==> config.mk <==
export PLATFORM = asap7
export DESIGN_NAME = mips_multicycle_controller_flat
export DESIGN_NICKNAME = d
export VERILOG_FILES = /design/src/rtl/mips_ctrl_pkg.sv /design/src/rtl/mips_multicycle_controller_if.sv /design/src/rtl/mips_multicycle_controller_alu_decoder.sv /design/src/rtl/mips_multicycle_controller.sv /design/src/flat_wrapper.sv
export SDC_FILE = /design/constraint.sdc
export NUM_CORES = 1
export LEC_CHECK = 0
export BUFFER_PORTS_ARGS = -buffer_cell BUFx2_ASAP7_75t_R
export CAP_MARGIN = 20
export CORE_UTILIZATION = 41
export CORNER = BC
export DETAILED_ROUTE_END_ITERATION = 7
export GPL_TIMING_DRIVEN = 0
export PLACE_DENSITY = 0.85
export REMOVE_ABC_BUFFERS = 1
export SYNTH_ARGS = -nofsm -noshare
export SYNTH_HDL_FRONTEND = slang
export SYNTH_SLANG_ARGS = --single-unit
==> constraint.sdc <==
# times in ps, capacitances in fF
create_clock -name clk -period 165 [get_ports clk]
set_clock_uncertainty 20 [all_clocks]
set_input_delay 24.75 -clock clk [delete_from_list [all_inputs] [get_ports clk]]
set_output_delay 24.75 -clock clk [all_outputs]
set_load 2 [all_outputs]
==> src/rtl/mips_ctrl_pkg.sv <==
// Shared encodings for the multicycle MIPS controller: FSM states, opcodes,
// funct codes, ALU op classes and ALU function codes. Honours MIPS_CTRL_BNE_EN.
package mips_ctrl_pkg;

  typedef enum logic [3:0] {
    S_FETCH     = 4'd0,
    S_DECODE    = 4'd1,
    S_MEMADR    = 4'd2,
    S_MEMRD     = 4'd3,
    S_MEMWB     = 4'd4,
    S_MEMWR     = 4'd5,
    S_EXECUTE   = 4'd6,
    S_ALUWB     = 4'd7,
    S_BRANCH    = 4'd8,
    S_ADDIEX    = 4'd9,
    S_ADDIWB    = 4'd10,
    S_JUMP      = 4'd11
`ifdef MIPS_CTRL_BNE_EN
    ,S_BRANCH_NE = 4'd12
`endif
  } statetype;

  localparam logic [5:0] OP_RTYPE = 6'b000000;
  localparam logic [5:0] OP_LW    = 6'b100011;
  localparam logic [5:0] OP_SW    = 6'b101011;
  localparam logic [5:0] OP_BEQ   = 6'b000100;
  localparam logic [5:0] OP_BNE   = 6'b000101;
  localparam logic [5:0] OP_ADDI  = 6'b001000;
  localparam logic [5:0] OP_J     = 6'b000010;

  localparam logic [5:0] FUNCT_ADD = 6'b100000;
  localparam logic [5:0] FUNCT_SUB = 6'b100010;
  localparam logic [5:0] FUNCT_AND = 6'b100100;
  localparam logic [5:0] FUNCT_OR  = 6'b100101;
  localparam logic [5:0] FUNCT_SLT = 6'b101010;

  typedef enum logic [1:0] {
    ALUOP_ADD   = 2'b00,
    ALUOP_SUB   = 2'b01,
    ALUOP_FUNCT = 2'b10,
    ALUOP_RSVD  = 2'b11
  } aluop_t;

  localparam logic [2:0] ALU_AND = 3'b000;
  localparam logic [2:0] ALU_OR  = 3'b001;
  localparam logic [2:0] ALU_ADD = 3'b010;
  localparam logic [2:0] ALU_SUB = 3'b110;
  localparam logic [2:0] ALU_SLT = 3'b111;

  // Moore outputs of one FSM state; pcen and alucontrol are derived from these.
  typedef struct packed {
    logic       iord;
    logic       memwrite;
    logic       irwrite;
    logic       regdst;
    logic       memtoreg;
    logic       regwrite;
    logic       alusrca;
    logic [1:0] alusrcb;
    logic [1:0] pcsrc;
    logic       pcwrite;
    logic       branch;
`ifdef MIPS_CTRL_BNE_EN
    logic       branch_ne;
`endif
    aluop_t     aluop;
  } ctrl_t;

endpackage

==> src/rtl/mips_multicycle_controller_if.sv <==
// Controller <-> datapath bundle: instruction fields and zero flag in,
// enables, mux selects and ALU function code out.
interface mips_multicycle_controller_if;
  logic [5:0] op;
  logic [5:0] funct;
  logic       zero;
  logic       iord;
  logic       memwrite;
  logic       irwrite;
  logic       regdst;
  logic       memtoreg;
  logic       regwrite;
  logic       alusrca;
  logic [1:0] alusrcb;
  logic [1:0] pcsrc;
  logic       pcen;
  logic [2:0] alucontrol;

  modport master (
    input  op, funct, zero,
    output iord, memwrite, irwrite, regdst, memtoreg, regwrite,
           alusrca, alusrcb, pcsrc, pcen, alucontrol
  );

  modport slave (
    output op, funct, zero,
    input  iord, memwrite, irwrite, regdst, memtoreg, regwrite,
           alusrca, alusrcb, pcsrc, pcen, alucontrol
  );
endinterface

==> src/rtl/mips_multicycle_controller_alu_decoder.sv <==
// Combinational ALU decoder: op class plus funct field -> 3-bit ALU function.
module alu_decoder
  import mips_ctrl_pkg::*;
(
  input  aluop_t     aluop,
  input  logic [5:0] funct,
  output logic [2:0] alucontrol
);

  always_comb begin
    alucontrol = ALU_ADD;
    case (aluop)
      ALUOP_SUB:   alucontrol = ALU_SUB;
      ALUOP_FUNCT: begin
        // Unknown funct falls back to ADD; the writeback still happens.
        case (funct)
          FUNCT_ADD: alucontrol = ALU_ADD;
          FUNCT_SUB: alucontrol = ALU_SUB;
          FUNCT_AND: alucontrol = ALU_AND;
          FUNCT_OR:  alucontrol = ALU_OR;
          FUNCT_SLT: alucontrol = ALU_SLT;
          default:   alucontrol = ALU_ADD;
        endcase
      end
      default:     alucontrol = ALU_ADD;
    endcase
  end

endmodule

==> src/rtl/mips_multicycle_controller.sv <==
// Multicycle MIPS control unit: Moore FSM plus ALU decoder.
// Define MIPS_CTRL_BNE_EN to add the bne (BRANCH_NE) path.
module mips_multicycle_controller
  import mips_ctrl_pkg::*;
(
  input  logic                          clk,
  input  logic                          reset,
  mips_multicycle_controller_if.master  ctl
);

  statetype state_q, state_d;
  ctrl_t    c;

  always_ff @(posedge clk or posedge reset) begin
    if (reset) state_q <= S_FETCH;
    else       state_q <= state_d;
  end

  always_comb begin
    state_d = S_FETCH;
    c       = '0;
    case (state_q)
      S_FETCH: begin
        c.irwrite = 1'b1;
        c.pcwrite = 1'b1;
        c.alusrcb = 2'b01;
        state_d   = S_DECODE;
      end
      S_DECODE: begin
        c.alusrcb = 2'b11;
        case (ctl.op)
          OP_LW, OP_SW: state_d = S_MEMADR;
          OP_RTYPE:     state_d = S_EXECUTE;
          OP_BEQ:       state_d = S_BRANCH;
          OP_ADDI:      state_d = S_ADDIEX;
          OP_J:         state_d = S_JUMP;
`ifdef MIPS_CTRL_BNE_EN
          OP_BNE:       state_d = S_BRANCH_NE;
`endif
          default:      state_d = S_FETCH;
        endcase
      end
      S_MEMADR: begin
        c.alusrca = 1'b1;
        c.alusrcb = 2'b10;
        state_d   = (ctl.op == OP_SW) ? S_MEMWR : S_MEMRD;
      end
      S_MEMRD: begin
        c.iord  = 1'b1;
        state_d = S_MEMWB;
      end
      S_MEMWB: begin
        c.memtoreg = 1'b1;
        c.regwrite = 1'b1;
      end
      S_MEMWR: begin
        c.iord     = 1'b1;
        c.memwrite = 1'b1;
      end
      S_EXECUTE: begin
        c.alusrca = 1'b1;
        c.aluop   = ALUOP_FUNCT;
        state_d   = S_ALUWB;
      end
      S_ALUWB: begin
        c.regdst   = 1'b1;
        c.regwrite = 1'b1;
      end
      S_BRANCH: begin
        c.alusrca = 1'b1;
        c.aluop   = ALUOP_SUB;
        c.pcsrc   = 2'b01;
        c.branch  = 1'b1;
      end
`ifdef MIPS_CTRL_BNE_EN
      S_BRANCH_NE: begin
        c.alusrca   = 1'b1;
        c.aluop     = ALUOP_SUB;
        c.pcsrc     = 2'b01;
        c.branch_ne = 1'b1;
      end
`endif
      S_ADDIEX: begin
        c.alusrca = 1'b1;
        c.alusrcb = 2'b10;
        state_d   = S_ADDIWB;
      end
      S_ADDIWB: c.regwrite = 1'b1;
      S_JUMP: begin
        c.pcsrc   = 2'b10;
        c.pcwrite = 1'b1;
      end
      default: state_d = S_FETCH;
    endcase
  end

  assign ctl.iord     = c.iord;
  assign ctl.memwrite = c.memwrite;
  assign ctl.irwrite  = c.irwrite;
  assign ctl.regdst   = c.regdst;
  assign ctl.memtoreg = c.memtoreg;
  assign ctl.regwrite = c.regwrite;
  assign ctl.alusrca  = c.alusrca;
  assign ctl.alusrcb  = c.alusrcb;
  assign ctl.pcsrc    = c.pcsrc;

  // zero arrives from the ALU in the same cycle the branch resolves.
`ifdef MIPS_CTRL_BNE_EN
  assign ctl.pcen = c.pcwrite | (c.branch & ctl.zero) | (c.branch_ne & ~ctl.zero);
`else
  assign ctl.pcen = c.pcwrite | (c.branch & ctl.zero);
`endif

  alu_decoder u_alu_dec (
    .aluop      (c.aluop),
    .funct      (ctl.funct),
    .alucontrol (ctl.alucontrol)
  );

endmodule

==> src/flat_wrapper.sv <==
// flat-port wrapper written by rule: the top's interface ports become plain ports
module mips_multicycle_controller_flat import mips_ctrl_pkg::*;
  (clk, reset, ctl_op, ctl_funct, ctl_zero, ctl_iord, ctl_memwrite, ctl_irwrite, ctl_regdst, ctl_memtoreg, ctl_regwrite, ctl_alusrca, ctl_alusrcb, ctl_pcsrc, ctl_pcen, ctl_alucontrol);
  mips_multicycle_controller_if ctl_i ();
  input  logic clk;
  input  logic reset;
  input wire logic [$bits(ctl_i.op)-1:0] ctl_op;
  input wire logic [$bits(ctl_i.funct)-1:0] ctl_funct;
  input wire logic [$bits(ctl_i.zero)-1:0] ctl_zero;
  output wire logic [$bits(ctl_i.iord)-1:0] ctl_iord;
  output wire logic [$bits(ctl_i.memwrite)-1:0] ctl_memwrite;
  output wire logic [$bits(ctl_i.irwrite)-1:0] ctl_irwrite;
  output wire logic [$bits(ctl_i.regdst)-1:0] ctl_regdst;
  output wire logic [$bits(ctl_i.memtoreg)-1:0] ctl_memtoreg;
  output wire logic [$bits(ctl_i.regwrite)-1:0] ctl_regwrite;
  output wire logic [$bits(ctl_i.alusrca)-1:0] ctl_alusrca;
  output wire logic [$bits(ctl_i.alusrcb)-1:0] ctl_alusrcb;
  output wire logic [$bits(ctl_i.pcsrc)-1:0] ctl_pcsrc;
  output wire logic [$bits(ctl_i.pcen)-1:0] ctl_pcen;
  output wire logic [$bits(ctl_i.alucontrol)-1:0] ctl_alucontrol;
  assign ctl_i.op = ctl_op;
  assign ctl_i.funct = ctl_funct;
  assign ctl_i.zero = ctl_zero;
  assign ctl_iord = ctl_i.iord;
  assign ctl_memwrite = ctl_i.memwrite;
  assign ctl_irwrite = ctl_i.irwrite;
  assign ctl_regdst = ctl_i.regdst;
  assign ctl_memtoreg = ctl_i.memtoreg;
  assign ctl_regwrite = ctl_i.regwrite;
  assign ctl_alusrca = ctl_i.alusrca;
  assign ctl_alusrcb = ctl_i.alusrcb;
  assign ctl_pcsrc = ctl_i.pcsrc;
  assign ctl_pcen = ctl_i.pcen;
  assign ctl_alucontrol = ctl_i.alucontrol;
  mips_multicycle_controller u_core (.clk(clk), .reset(reset), .ctl(ctl_i));
endmodule
==> impl_metrics.json <==
{
  "ys_seq_elements": 4,
  "clockBufferDepth": 2,
  "die_w_um": 6.35,
  "p_sw_frac": 0.376,
  "ys_seq_area_frac": 0.195,
  "cts_buffers": 3,
  "violations": "negative setup slack",
  "p_seq_frac": 0.133,
  "endpoint_kind": "output port",
  "area_growth_pct": 71.6,
  "grt_use_total": 0.0704,
  "pre_cts_ws_ps": -48.4,
  "routed_wl_um": 231,
  "p_int_uw": 300,
  "ff_latch_area_um2": 1.52,
  "ir_worst_vdd_mv": 9.95,
  "path_cells": "BUFx3, BUFx6f, AND2x4, NOR2x1, AO22x1, BUFx3",
  "synth_top_area_frac": 0.195,
  "timing.fmax_mhz": 4730,
  "cp.arrival_ps": 167,
  "m2Wirelength_um": 73,
  "ys_types": 23,
  "final-max-slew-violation-count": 0,
  "fp-row-count": 15,
  "m4_length_um": 24,
  "placedCellCount": 128,
  "dp_hpwl_um": 142,
  "yosys_warnings": 1,
  "crit_path_max_incr_delay_ps": 47,
  "dieArea_um2": 40.3,
  "p_clk_frac": 0.081,
  "required_ps": 120,
  "yosys_most_used_dff": "DFFASRHQNx1",
  "drive_above_1_share": 0.631,
  "cts_tree": "built",
  "h-tree-depth": 1,
  "syn_inst": 70,
  "clk_pin_slew_ps": 8,
  "wl_per_cell_um": 1.52,
  "grt_pass1_vias": 845,
  "min_period_ps": 211,
  "stdcell_count": 152,
  "start_util": 0.443,
  "gp_congestion": 0.493,
  "core_area_um2": 17.5,
  "synth_area_leaders": "DFFASRHQNx1 20%, AND2x2 10%, AND3x1 7.9%, INVx1 7.3%, XOR2x2 6.2%",
  "grt_overflow": 0,
  "reg.largest.list": "u_core.state_q: 4 flops",
  "yosysTopAreaCell": "DFFASRHQNx1",
  "p_per_area_nw_per_um2": 36100,
  "slew-limit-headroom": 0.847,
  "via_per_inst": 5.84,
  "cts_sinks": 4,
  "critPathMaxFanout": 5,
  "fin_crit_sh": 1.28,
  "syn_area_per_cell_um2": 0.111,
  "crit_type": "flip-flop to output port",
  "crit_buf_inv": 3,
  "place_area_um2": 10.4,
  "startpoint_type": "flip-flop",
  "rsz0062_at_grt": "true",
  "layout_commonest_cell": "BUFx3",
  "crit_top_cell": "BUFx3",
  "whs_ps": 4.91,
  "cts-root-buf": "BUFx2",
  "wl_m3_um": 119,
  "startpoint": "u_core.state_q[1]$_DFF_PP0_",
  "power.switching_uw": 181,
  "final_cell_mix": "27 x BUFx3, 21 x BUFx2, 11 x INVx1",
  "vias": 887,
  "drtAntennaViolNets": 0,
  "hold_viol_final": 0,
  "nFillCells": 93,
  "multiInputGateArea_um2": 5.53,
  "final_util": 0.761,
  "grt_pass1_wl_um": 367,
  "drc": 0,
  "largest_reg_flops": 4,
  "syn_area_um2": 7.76,
  "design_area_um2": 13.3,
  "firstDrtPassIters": 2,
  "diodes": 0,
  "grt_max_degree": 12,
  "worstMarginPinSlew_ps": 48.8,
  "nets": 139,
  "port_buffers": 29,
  "slowest_stage": "DFFASRHQNx1",
  "status": "finished, violations left",
  "drt-initial-drc-count": 10,
  "p_leak_nw": 10.1,
  "combPwrFrac": 0.786,
  "fin_ws_ps": -46.5,
  "die_height_um": 6.35,
  "top_register": "u_core.state_q",
  "ios": 30,
  "rr_startpoint": "u_core.state_q[1]$_DFF_PP0_",
  "synthArstFlopShare": 1.00,
  "finalSetupViolations": 19,
  "clk_latency_ps": 26,
  "drv_cap": 0,
  "hold_class": "input port to asynchronous set/reset pin",
  "crit_family": "buffers and inverters"
}
synth_stat cells (all sizes together), types with 2 or more instances:
master	instances
AO32	2
DFFASRHQN	4
OA211	3
XOR2	3
BUF	4
AO22	3
INV	13
NOR2	4
AND5	2
AND4	3
AO21	5
AND3	8
AND2	9
power by group through the flow:
stage	registers, mW	logic [mW]	clock network [mW]
floorplan	0.0756	0.174	0
global placement	0.0805	0.235	0
detailed placement	0.0810	0.236	0
CTS	0.0615	0.346	0.0382
global route	0.0648	0.390	0.0409
finish	0.0640	0.378	0.0389
area by class of cell:
type / instances / area share
multi-input combinational: 48 / 0.415
timing repair buffer: 50 / 0.331
sequential: 4 / 0.114
tap: 30 / 0.0657
inverter: 13 / 0.0449
clock buffer: 3 / 0.0164
tie: 4 / 0.0131
tightest hold or removal path: cells and delay by family:
kind                   cells  cell delay, ps
buffers and inverters      4              46
timing repair:
item	CTS	global route
resized for setup	16	9
hold endpoints to repair	4	0
endpoints found under the setup margin	19	19
pin swaps	9	7
hold buffers	2	0
setup buffers	13	6
metrics by stage:
step | TNS, ps | power [mW]
floorplan | -180 | 0.250
global placement | -403 | 0.316
detailed placement | -416 | 0.317
CTS | -587 | 0.446
global route | -721 | 0.496
finish | -666 | 0.481
cell families after synthesis:
family / after synthesis / share of synthesized area
xor+xnor: 3 / 0.0620
other cells: 1 / 0.00564
buf+inv: 17 / 0.139
compound gates: 14 / 0.201
simple gates: 31 / 0.397
flops: 4 / 0.195
metal layers:
layer / GRT usage / part of all wire / vias up
M4: 0.0216 / 0.10 / 15
M2: 0.131 / 0.32 / 455
M7: 0 / 0 / -
M3: 0.156 / 0.52 / 73
M5: 0.0306 / 0.061 / 0
M6: 0 / 0 / 0
M1: - / - / 344
worst paths after layout:
check | slack (ps) | cells past startpoint | to
min | 5 | 4 | u_core.state_q[1]$_DFF_PP0_
max | -46 | 6 | ctl_regwrite
min in group clk | 8 | 3 | u_core.state_q[3]$_DFF_PP0_
max in group asynchronous | 109 | 4 | u_core.state_q[2]$_DFF_PP0_
min reg2reg | 51 | 3 | u_core.state_q[2]$_DFF_PP0_
max reg2reg | -32 | 6 | u_core.state_q[2]$_DFF_PP0_
Power figures use the tool's default switching activity.
